`config.mk`:
```
export PLATFORM = ihp-sg13g2
export DESIGN_NAME = alu_share_arbiter
export DESIGN_NICKNAME = d
export VERILOG_FILES = /design/src/rtl/alu_share_arbiter.sv
export SDC_FILE = /design/constraint.sdc
export NUM_CORES = 1
export LEC_CHECK = 0
export BUFFER_PORTS_ARGS = -buffer_cell sg13g2_buf_2
export CORE_MARGIN = 20
export CORE_UTILIZATION = 48
export DETAILED_ROUTE_END_ITERATION = 7
export PLACE_DENSITY = 0.93
export SYNTH_ARGS = -nofsm -noshare
export SYNTH_HDL_FRONTEND = slang
export SYNTH_SLANG_ARGS = --single-unit
```
`constraint.sdc`:
```
create_clock -name clk -period 3.67 [get_ports clk]
set_clock_uncertainty 0.2 [all_clocks]
set_input_delay 0.367 -clock clk [delete_from_list [all_inputs] [get_ports clk]]
set_output_delay 0.367 -clock clk [all_outputs]
set_load 0.01 [all_outputs]
```
`src/rtl/alu_share_arbiter.sv`:
```
`default_nettype none
// ============================================================================
// Module      : alu_share_arbiter
// Description : Shares one external combinational ALU between two requesters.
//               Valid/ready request ports, registered ALU operands, and a single
//               response channel tagged with the owning requester id.
//               Optional build macro: ALU_ARB_FIXED_PRIO_EN (requester 0 always
//               wins a tie; otherwise round-robin).
// Revision    : 1.0 - initial release
// ============================================================================
module alu_share_arbiter #(
  parameter int DATA_W = 32,
  parameter int OP_W   = 6
) (
  input  logic                clk,
  input  logic                reset,
  input  logic [1:0]          req_valid,
  output logic [1:0]          req_ready,
  input  logic [2*OP_W-1:0]   req_opcode,
  input  logic [2*OP_W-1:0]   req_funct,
  input  logic [2*DATA_W-1:0] req_a,
  input  logic [2*DATA_W-1:0] req_b,
  output logic [OP_W-1:0]     alu_opcode,
  output logic [OP_W-1:0]     alu_funct,
  output logic [DATA_W-1:0]   alu_a,
  output logic [DATA_W-1:0]   alu_b,
  input  logic [DATA_W-1:0]   alu_ans,
  input  logic                alu_zflag,
  output logic                rsp_valid,
  input  logic                rsp_ready,
  output logic                rsp_id,
  output logic [DATA_W-1:0]   rsp_data,
  output logic                rsp_zflag,
  output logic                busy
);

  typedef enum logic [1:0] {
    S_IDLE = 2'd0,
    S_EXEC = 2'd1,
    S_RESP = 2'd2
  } state_t;

  state_t r_state;
  state_t w_state_nxt;

  logic   r_owner;     // requester whose operation is in flight
  logic   w_any;
  logic   w_accept;
  logic   w_grant;

`ifndef ALU_ARB_FIXED_PRIO_EN
  logic   r_rr_last;   // requester granted most recently
`endif

  // Arbitration: pick a winner and decide whether it is accepted this cycle
  always_comb begin
    w_any    = |req_valid;
    w_accept = w_any && ((r_state == S_IDLE) || ((r_state == S_RESP) && rsp_ready));
`ifdef ALU_ARB_FIXED_PRIO_EN
    // Requester 0 wins whenever it is asking
    w_grant  = ~req_valid[0];
`else
    // On a tie the requester not served last goes first
    w_grant  = (&req_valid) ? ~r_rr_last : req_valid[1];
`endif
    req_ready = 2'b00;
    if (w_accept) begin
      req_ready = w_grant ? 2'b10 : 2'b01;
    end
  end

  // Next-state logic for the IDLE -> EXEC -> RESP sequence
  always_comb begin
    w_state_nxt = r_state;
    case (r_state)
      S_IDLE: if (w_accept) w_state_nxt = S_EXEC;
      S_EXEC: w_state_nxt = S_RESP;
      S_RESP: begin
        if (rsp_ready) begin
          w_state_nxt = w_accept ? S_EXEC : S_IDLE;
        end
      end
      default: w_state_nxt = S_IDLE;
    endcase
  end

  // State register
  always_ff @(posedge clk or posedge reset) begin
    if (reset) begin
      r_state <= S_IDLE;
    end else begin
      r_state <= w_state_nxt;
    end
  end

  // Operand registers: loaded only on accept so the ALU inputs stay quiet otherwise
  always_ff @(posedge clk or posedge reset) begin
    if (reset) begin
      alu_opcode <= '0;
      alu_funct  <= '0;
      alu_a      <= '0;
      alu_b      <= '0;
      r_owner    <= 1'b0;
    end else if (w_accept) begin
      alu_opcode <= w_grant ? req_opcode[OP_W +: OP_W]     : req_opcode[0 +: OP_W];
      alu_funct  <= w_grant ? req_funct[OP_W +: OP_W]      : req_funct[0 +: OP_W];
      alu_a      <= w_grant ? req_a[DATA_W +: DATA_W]      : req_a[0 +: DATA_W];
      alu_b      <= w_grant ? req_b[DATA_W +: DATA_W]      : req_b[0 +: DATA_W];
      r_owner    <= w_grant;
    end
  end

`ifndef ALU_ARB_FIXED_PRIO_EN
  // Round-robin history; reset value lets requester 0 win the first tie
  always_ff @(posedge clk or posedge reset) begin
    if (reset) begin
      r_rr_last <= 1'b1;
    end else if (w_accept) begin
      r_rr_last <= w_grant;
    end
  end
`endif

  // Response capture at the end of the EXEC cycle; held through RESP
  always_ff @(posedge clk or posedge reset) begin
    if (reset) begin
      rsp_data  <= '0;
      rsp_zflag <= 1'b0;
      rsp_id    <= 1'b0;
    end else if (r_state == S_EXEC) begin
      rsp_data  <= alu_ans;
      rsp_zflag <= alu_zflag;
      rsp_id    <= r_owner;
    end
  end

  // Status outputs decoded from the state register
  always_comb begin
    rsp_valid = (r_state == S_RESP);
    busy      = (r_state != S_IDLE);
  end

endmodule
`default_nettype wire
```
Word-level counts from Yosys, hierarchy flattened
Cells that the tools add are included.

operators by class
  $add $sub $neg = 0
  multiply operators = 0
  div/mod/pow operators = 0
  magnitude comparators = 0
  equality and inequality tests = 4
  shifts and indexed selects = 0
  multiplexer cells = 11
  bitwise logic cells = 1
  reduce and logical (&&, ||, !) cells = 8

operators by type and width
  operator              count
  $mux W32              2
  $mux W6               2
  $mux W2               4
  $pmux W2 S3           1
  $reduce_and A2 Y1     2
  $eq A2 B1 Y1 const B  1
  $eq A2 B2 Y1 const B  1
  $logic_and A1 B1 Y1   2
  $logic_not A2 Y1      1
  $mux W1               2
  $ne A2 B1 Y1 const B  1
  $ne A2 B2 Y1 const B  1
  $reduce_bool A2 Y1    1
  $reduce_or A2 Y1      1
  $logic_or A1 B1 Y1    1
  $not A1 Y1            1

word-level totals
  register bits after elaboration = 114
  latch bits = 0
  RAM bits = 0
  ROM bits = 0
  bits of input ports = 190
  output and inout bits = 114
  word-level logic and storage cells = 34
  memories = 0

Depth between registers and ports, before layout
Gate-level depths: netlist of run 1.

  word-level depth = 7
  depth in mapped cells = 7
  mapped depth without buffers = 3

Least setup slack after synthesis of run 1
No wires, ideal clock.

  path type = input port to output port
  start = input req_valid[1]
  end = output req_ready[0]
  arrival = 0.830 ns
  required time = 3.103 ns
  slack = 2.273 ns
  cell stages on the path = 5
  buffers on the path = 3
  cells stage by stage = buf_8 nand2_1 and4_1 buf_4 buf_2

between the ends
  longest elaborated chain between the ends = 4
  elaborated cells on any way between the ends = 6
  classes of those cells = 3 x mux; 3 x reduce/logical

RTL lines
  item               RTL line  RTL
  start, declared    17        input logic [1:0] req_valid,
  $reduce_and A2 Y1  64        w_grant = (&req_valid) ? ~r_rr_last : req_valid[1];
  $mux W1            64
  $mux W2            68        req_ready = w_grant ? 2'b10 : 2'b01;
  $mux W2 (*)        67        if (w_accept) begin
  end, declared      18        output logic [1:0] req_ready,

Every way passes the cells marked *; elsewhere a longest branch is shown, timed or not.

Worst setup path in the final report of run 1
  start = register r_state[1]
  end = register alu_a[6]

between the ends
  longest elaborated chain between the ends = 4
  elaborated cells on any way between the ends = 5
  classes of those cells = 1 x eq/ne; 4 x reduce/logical

RTL lines
  item                     RTL line  RTL
  start, declared          43        state_t r_state;
  start signal, assigned   92        r_state <= w_state_nxt;
  $eq A2 B2 Y1             58        w_accept = w_any && ((r_state == S_IDLE) || ((r_state == S_RESP) && rsp_ready));
  $logic_and A1 B1 Y1      58
  $logic_or A1 B1 Y1 (*)   58
  $logic_and A1 B1 Y1 (*)  58
  end signal, assigned     107       alu_a <= w_grant ? req_a[DATA_W +: DATA_W] : req_a[0 +: DATA_W];
  end, declared            25        output logic [DATA_W-1:0] alu_a,

Marks and branches as above.
A chain may end at the register's enable or synchronous reset.

==> results.toml, run 1 <==
[outcome]
status = "finished, violations left"
violations = "fanout limit"

[global_routing]
grt_max_degree = 17
grt_usage_pct = 13.2
overflow = 0
grt_pass1_wl_mm = 52.0
antenna_found_initial = 0
first_global_vias = 6502

[power]
combPwrFrac_pct = 27.2
p_per_area_nw_per_um2 = 386
ir_drop_mv = 4.66
p_int_mw = 4.58
clockPowerShare_pct = 29.4
static-leakage-power_nw = 483
p_sw_mw = 1.67
swShare_pct = 26.7
seqPwrFrac_pct = 43.4

[timing]
setup_ws_ns = 1.69
slew_violations = 0
final.min_clock_period_ns = 1.98
finalHoldViolCount = 0
worst_pin_slew_ns = 0.331
fin_crit_sh_pct = 54.1
setup_viol = 0
max_freq_mhz = 504
setup-tns-final_ns = 0
slew_headroom_pct = 86.8
rsz0062_at_grt = "no"
drv_fanout = 1
hold_ws_ns = 0.0116

[routing]
firstDrtPassIters = 5
viasPerCell = 6.15
ant_nets = 0
drc = 0
first_iter_violations = 495
wire_per_inst_um = 33.2
vias = 6702
drt_wl_total_mm = 36.1

[synthesis]
syn_nets = 794
synth_warnings = 1
synthCells = 604
synth_most_common_cell = "inv_1"
yosys.area.top_type = "dfrbpq_1"
syn_area_per_cell_um2 = 17.3
synth_ff_type = "dfrbpq_1"
ys_seq_elements = 114
synthDistinctLibCells = 18
synth_top_area_share_pct = 53.4
ys_top_cells_by_count = "inv_1, dfrbpq_1, nand2b_1, nor4_1, a221oi_1"
ys_top_cells_by_area = "dfrbpq_1, a221oi_1, inv_1"
synth_area_um2 = 10500
synth-seq-area-share_pct = 53.4

[final_layout]
area_delta_synth_final_pct = 54.7
nets = 1267
final_util_pct = 76.4
drive_above_1_share_pct = 32.4
n_antenna_cell = 0
final_area_um2 = 16200

[placed_design]
io_buffers = 303
gp_congestion = 0.623
pre_cts_ws_ns = 1.68
hpwl_mm = 24.8
dpl_cell_area_um2 = 13200

[clock_tree]
numCtsBuffers = 49
cts_max_level = 5
hold_buffers = 82
clk_latency_ns = 0.35
cts.clk_slew.worst_paths_ns = 0.02
root_buffer = "buf_8"
ctsResizeCount = 0
cts_tree = "done"
cts_setup_buffers = 0
cts_sinks = 114
cts_max_path_buffers = 3

[floorplanning]
fp-row-count = 38
core-area_um2 = 21200
die_h_um = 188
dieArea_um2 = 35200
n_tap_cell = 0
io_pins = 304
initial_utilization_pct = 49.4
fp.dieW_um = 188

[critical_path]
critPathRequiredTime_ns = 3.67
worstSetupPathType = "reg -> reg"
end_kind = "flip-flop"
startpoint_type = "flip-flop"
worstPathArrival_ns = 1.98
cp_max_fo = 8

[run]
maxCapViolCount = 0

[worst_hold_path]
hold_path.class = "in -> reg"
[metal layers]
metal / routed length (um) / vias up / track usage [%] / part of all wire, %
Metal5: 18 / - / 0 / 0.050
Metal4: 3350 / 6 / 2.09 / 9.3
Metal3: 13800 / 452 / 17.9 / 38
Metal2: 19000 / 3124 / 35.3 / 53
Metal1: - / 3120 / - / -
[cells by family after synthesis]
kind of cell    synth area share, %
simple gates                   15.5
mux                            5.90
compound gates                 10.9
buf+inv                        14.3
flops                          53.4
[through the flow]
| step | std cells | power, mW |
|---|---|---|
| final | 1089 | 6.24 |
| after global routing | 1089 | 6.48 |
| after CTS | 1088 | 6.17 |
| after detailed placement | 943 | 4.27 |
| after global placement | 943 | 4.20 |
| after floorplan | 604 | 3.54 |
[cells in the final DEF, fill, tap and decap left out, types with 2 or more instances in the layout]
master / instances
mux2_1: 34
dlygate4sd3_1: 83
a21o_1: 3
dfrbpq_1: 114
nor2b_1: 3
a221oi_1: 76
or2_1: 2
inv_1: 169
buf_8: 33
buf_2: 303
nand2b_1: 77
nor4_1: 77
buf_1: 94
buf_16: 16
[power groups by stage]
stage,clock (mW),combinational (mW),sequential (mW)
after floorplan,0,0.771,2.77
after detailed placement,0,1.58,2.69
final,1.84,1.70,2.71
after global placement,0,1.53,2.67
after CTS,1.82,1.66,2.69
after global routing,1.90,1.83,2.75
[area by class of cell]
cell class | count | area [um^2]
sequential | 114 | 5580
fill | 797 | 4990
timing repair buffer | 480 | 4790
multi-input combinational | 276 | 3380
clock buffer | 49 | 1500
inverter | 156 | 851
clock inverter | 14 | 76.2
[state kept, by name (all words and copies together) (netlist names), 2 cells and up]
register and flops:
rsp_data 32, alu_b 32, alu_opcode 6, alu_a 32
r_state 2, alu_funct 6
[critical path, stage by stage, from the launching register on]
cell and delay [ns]:
dfrbpq_1 0.23, nor2b_1 0.29, buf_1 0.23, buf_1 0.17
buf_1 0.14, buf_1 0.16, buf_1 0.19, nor4_1 0.10
a221oi_1 0.12
[final timing paths]
check	startpoint	endpoint	slack, ns	cells after the start
worst max-delay path	r_state[1]	alu_a[6]	1.69	8
worst min-delay path	req_b[16]	alu_b[16]	0.01	3
worst max register to register	r_state[1]	alu_a[6]	1.69	8
worst min register to register	alu_b[11]	alu_b[11]	0.10	2
max in group asynchronous	reset	rsp_id	2.42	5
min in group asynchronous	reset	alu_b[21]	0.24	3
No activity file was read; power rests on OpenSTA's default activity.
==> run 2: changes to the inputs <==
clock period = 1.93 ns   (was 3.67 ns; I/O delays follow)
==> results.toml, run 2 (synthesis gave the netlist of run 1 again) <==
[floorplanning]
io_pins = 304
dieArea_um2 = 35200
fp-row-count = 38
fp.dieW_um = 188
die_h_um = 188
initial_utilization_pct = 49.4
n_tap_cell = 0
core-area_um2 = 21200

[final_layout]
final_util_pct = 85.3
area_delta_synth_final_pct = 72.7
nets = 1385
drive_above_1_share_pct = 30.8
layout_common_cells = "buf_2, dlygate4sd3_1, inv_1"
seq_area_um2 = 5580
n_antenna_cell = 0
final_area_um2 = 18100
reg.largest.list = "alu_a (32), alu_b (32), rsp_data (32)"
final_common_cell = "buf_2"
final_cells = 1207
multi_input_area_um2 = 3390
n_fill_cell = 599

[timing]
slew_headroom_pct = 88.2
setup-tns-final_ns = 0
final.min_clock_period_ns = 1.84
slew_violations = 0
fin_crit_sh_pct = 95.5
hold_ws_ns = 0.109
finalHoldViolCount = 0
drv_fanout = 1
setup_viol = 0
rsz0062_at_grt = "no"
max_freq_mhz = 542
worst_pin_slew_ns = 0.295

[placed_design]
io_buffers = 303
dpl_cell_area_um2 = 13400
hpwl_mm = 25.5
dpl.cell_count = 955
gp_congestion = 0.617

[clock_tree]
clk_latency_ns = 0.36
cts.clk_slew.worst_paths_ns = 0.03
cts_max_path_buffers = 3
root_buffer = "buf_8"
cts_tree = "done"
cts_max_level = 5
numCtsBuffers = 49
cts_sinks = 114

[routing]
wire_per_inst_um = 36.1
drt_wl_total_mm = 43.6
ant_nets = 0
vias = 7745
first_iter_violations = 899
viasPerCell = 6.42
drc = 0
firstDrtPassIters = 5

[power]
p_per_area_nw_per_um2 = 731
combPwrFrac_pct = 33.8
ir_drop_mv = 11.9
clockPowerShare_pct = 26.8
seqPwrFrac_pct = 39.4
p_int_mw = 9.64
swShare_pct = 26.9
static-leakage-power_nw = 425
p_sw_mw = 3.56

[critical_path]
cp_max_fo = 8
worstSetupPathType = "reg -> reg"
critPathRequiredTime_ns = 1.97
rr_endpoint = "alu_b[0]"
worstPathArrival_ns = 1.88
end_kind = "flip-flop"
startpoint = "r_state[0]"
worstRegToRegCells = 6
crit_path_end = "alu_b[0]"
startpoint_type = "flip-flop"
r2r_slack_ns = 0.09
reg2reg_from = "r_state[0]"

[global_routing]
grt_pass1_wl_mm = 62.4
first_global_vias = 7492
antenna_found_initial = 0
grt_max_degree = 17
overflow = 0
grt_usage_pct = 16.1

[worst_hold_path]
hold_path.class = "reg -> reg"

[outcome]
status = "finished, violations left"
violations = "fanout limit"

[run]
maxCapViolCount = 0
run 2: power by group through the flow:
stage                     Clock, mW  Combinational [mW]  Sequential [mW]
final                          3.54                4.46             5.20
after global routing           3.66                4.72             5.25
after CTS                      3.47                4.17             5.12
after detailed placement          0                3.10             5.11
after global placement            0                2.99             5.08
after floorplan                   0                1.47             5.26
run 2: final cells by class:
class	count	area share, %
inverter	156	4.72
sequential	114	30.9
clock inverter	14	0.422
clock buffer	49	8.33
timing repair buffer	598	36.8
multi-input combinational	276	18.8
run 2: timing repair:
action                                  CTS  global route
endpoints found under the setup margin    0            32
setup buffers                             0             1
gates resized for setup                   0             6
endpoints found under the hold margin   112             0
hold buffers                            188             0
run 2: worst min path at each step:
stage | from | to | slack, ns | cells after the start
2_1_floorplan | r_owner | r_owner | 0.09 | 1
3_3_place_gp | alu_b[31] | alu_b[31] | 0.09 | 2
3_5_place_dp | alu_a[3] | alu_a[3] | 0.1 | 2
4_1_cts | rsp_data[30] | rsp_data[30] | 0.12 | 1
5_1_grt | r_owner | r_owner | 0.12 | 1
6_report | r_owner | r_owner | 0.11 | 1
run 2: worst max-delay path: stages, from the launching register on:
cell and delay [ns]:
dfrbpq_1 0.20, buf_1 0.19, buf_1 0.22, buf_1 0.20, nor4_1 0.11, a221oi_1 0.16, dlygate4sd3_1 0.44
run 2: stage by stage:
stage          setup slack, ns  power [mW]
4_1_cts                 0.0533        12.8
6_report                0.0866        13.2
3_5_place_dp             0.354        8.21
5_1_grt                 0.0209        13.6
3_3_place_gp             0.415        8.06
2_1_floorplan            0.330        6.72
run 2: metal layers:
| metal | wire (um) | global-route usage [%] |
|---|---|---|
| Metal2 | 22000 | 43.2 |
| Metal3 | 15900 | 20.4 |
| Metal4 | 5350 | 3.56 |
| Metal5 | 286 | 0.373 |
==> run 3: changes to the inputs <==
BUFFER_PORTS_ARGS = default   (was -buffer_cell sg13g2_buf_2)
CORE_UTILIZATION = 55   (was 48)
CTS_BUF_LIST = sg13g2_buf_8 sg13g2_buf_16   (was default)
DONT_BUFFER_PORTS = 1   (was default)
PLACE_DENSITY = 0.85   (was 0.93)
==> results.toml, run 3 (synthesis gave the netlist of run 1 again) <==
[floorplanning]
initial_utilization_pct = 57.6
fp-row-count = 35
fp.dieW_um = 178
io_pins = 304
die_h_um = 178
dieArea_um2 = 31700
n_tap_cell = 0
core-area_um2 = 18200

[final_layout]
final_util_pct = 83.6
nets = 1072
n_antenna_cell = 0
final_common_cell = "dlygate4sd3_1"
area_delta_synth_final_pct = 45.2
final_area_um2 = 15200
reg.largest.list = "alu_a (32), alu_b (32), rsp_data (32)"
layout_common_cells = "dlygate4sd3_1, inv_1, dfrbpq_1"
n_fill_cell = 518
drive_above_1_share_pct = 6.38

[power]
p_per_area_nw_per_um2 = 803
ir_drop_mv = 8.93
totalPowerFinal_mw = 12.2
static-leakage-power_nw = 371

[timing]
hold_ws_ns = 0.0244
slew_headroom_pct = 87.5
fin_crit_sh_pct = 103
finalHoldViolCount = 0
setup_ws_ns = -0.0489
slew_violations = 0
max_freq_mhz = 505
setup_viol = 2
final.min_clock_period_ns = 1.98
worst_pin_slew_ns = 0.313
drv_fanout = 1

[critical_path]
critPathRequiredTime_ns = 1.97
timing.critical_path.buf_inv = 3
r2r_slack_ns = -0.05
crit_family = "buffers and inverters"
cp_max_fo = 8
startpoint_type = "flip-flop"
worstRegToRegCells = 6
worstPathArrival_ns = 2.02
cp_cell_sequence = "nor2b_1 -> buf_1 -> buf_1 -> nor4_1 -> a221oi_1 -> dlygate4sd3_1"
end_kind = "flip-flop"
reg2reg_from = "r_state[1]"
crit_slowest_cell = "dlygate4sd3_1"
worstSetupPathType = "reg -> reg"
critPathMaxStageDelay_ns = 0.44
crit_top_cell = "buf_1"
worst-path-stages = 6
rr_endpoint = "alu_a[8]"

[clock_tree]
cts_max_level = 5
clk_latency_ns = 0.35
root_buffer = "buf_8"
cts_sinks = 114
numCtsBuffers = 49
cts_tree = "done"
cts.clk_slew.worst_paths_ns = 0.03
cts_max_path_buffers = 3

[placed_design]
dpl_cell_area_um2 = 10500
pre_cts_ws_ns = 0.415
gp_congestion = 0.588
io_buffers = 0
hpwl_mm = 22.7

[routing]
vias = 6384
wl_metal2_mm = 18.5
dr_wl_metal4_mm = 4.80
viasPerCell = 7.14
first_iter_violations = 806
firstDrtPassIters = 5
wl_metal3_mm = 14.1
ant_nets = 0
drc = 0
wire_per_inst_um = 41.9
drt_wl_total_mm = 37.5

[global_routing]
first_global_vias = 5727
grt_pass1_wl_mm = 48.2
antenna_found_initial = 0
overflow = 0
grt_usage_pct = 14.0
grt_max_degree = 80

[worst_hold_path]
hold_path.class = "in -> async"

[run]
maxCapViolCount = 0

[outcome]
status = "finished, violations left"
violations = "fanout limit, setup timing"
[run 3: cell count changes in the layout (fill, tap and decap cells not counted), sizes merged]
cell | before | now
buf | 459 | 147
dlygate4sd3 | 188 | 187
[run 3: cell type report]
| cell class | instances | area (um^2) | area share (%) |
|---|---|---|---|
| Clock buffer | 49 | 1500 | 9.90 |
| Clock inverter | 14 | 76.2 | 0.502 |
| Inverter | 156 | 853 | 5.61 |
| Multi-Input combinational cell | 276 | 3380 | 22.3 |
| Sequential cell | 114 | 5580 | 36.8 |
| Timing Repair Buffer | 285 | 3790 | 24.9 |
[run 3: per-layer routing]
metal / up-vias / part of all wire, % / GRT usage (%)
Metal4: 14 / 13 / 2.21
Metal5: - / 0.20 / 0
Metal2: 3079 / 49 / 38.0
Metal1: 2721 / - / -
Metal3: 570 / 38 / 18.5
[run 3: through the flow]
stage          std cells  setup TNS (ns)
6_report             894         -0.0627
5_1_grt              894          -0.501
4_1_cts              848               0
3_5_place_dp         642               0
3_3_place_gp         642               0
2_1_floorplan        604               0
[run 3: power by group]
group	internal, mW	total (mW)	switching, mW
clock	2.47	3.51	1.03
sequential	4.72	5.63	0.910
combinational	1.80	3.06	1.26
[run 3: worst register-to-register path: cells and delay by family (launching register included)]
kind	cells	stage delay (ns)
flops	1	0.21
compound gates	1	0.18
buf+inv	3	0.91
simple gates	2	0.36
[run 3: how the worst max path moves through the flow]
stage                             from            end
after floorplan                  reset       alu_a[0]
after CTS                   r_state[0]      alu_a[13]
after global routing        r_state[1]       alu_a[8]
final                       r_state[1]       alu_a[8]
after global placement    req_valid[1]  alu_opcode[1]
after detailed placement  req_valid[1]      alu_b[11]
[run 3: timing repair]
action | 4_1_cts | 5_1_grt
hold buffers | 143 | 44
setup endpoints to repair | 0 | 27
endpoints found under the hold margin | 115 | 28
resized for setup | 0 | 3
setup buffers | 0 | 2
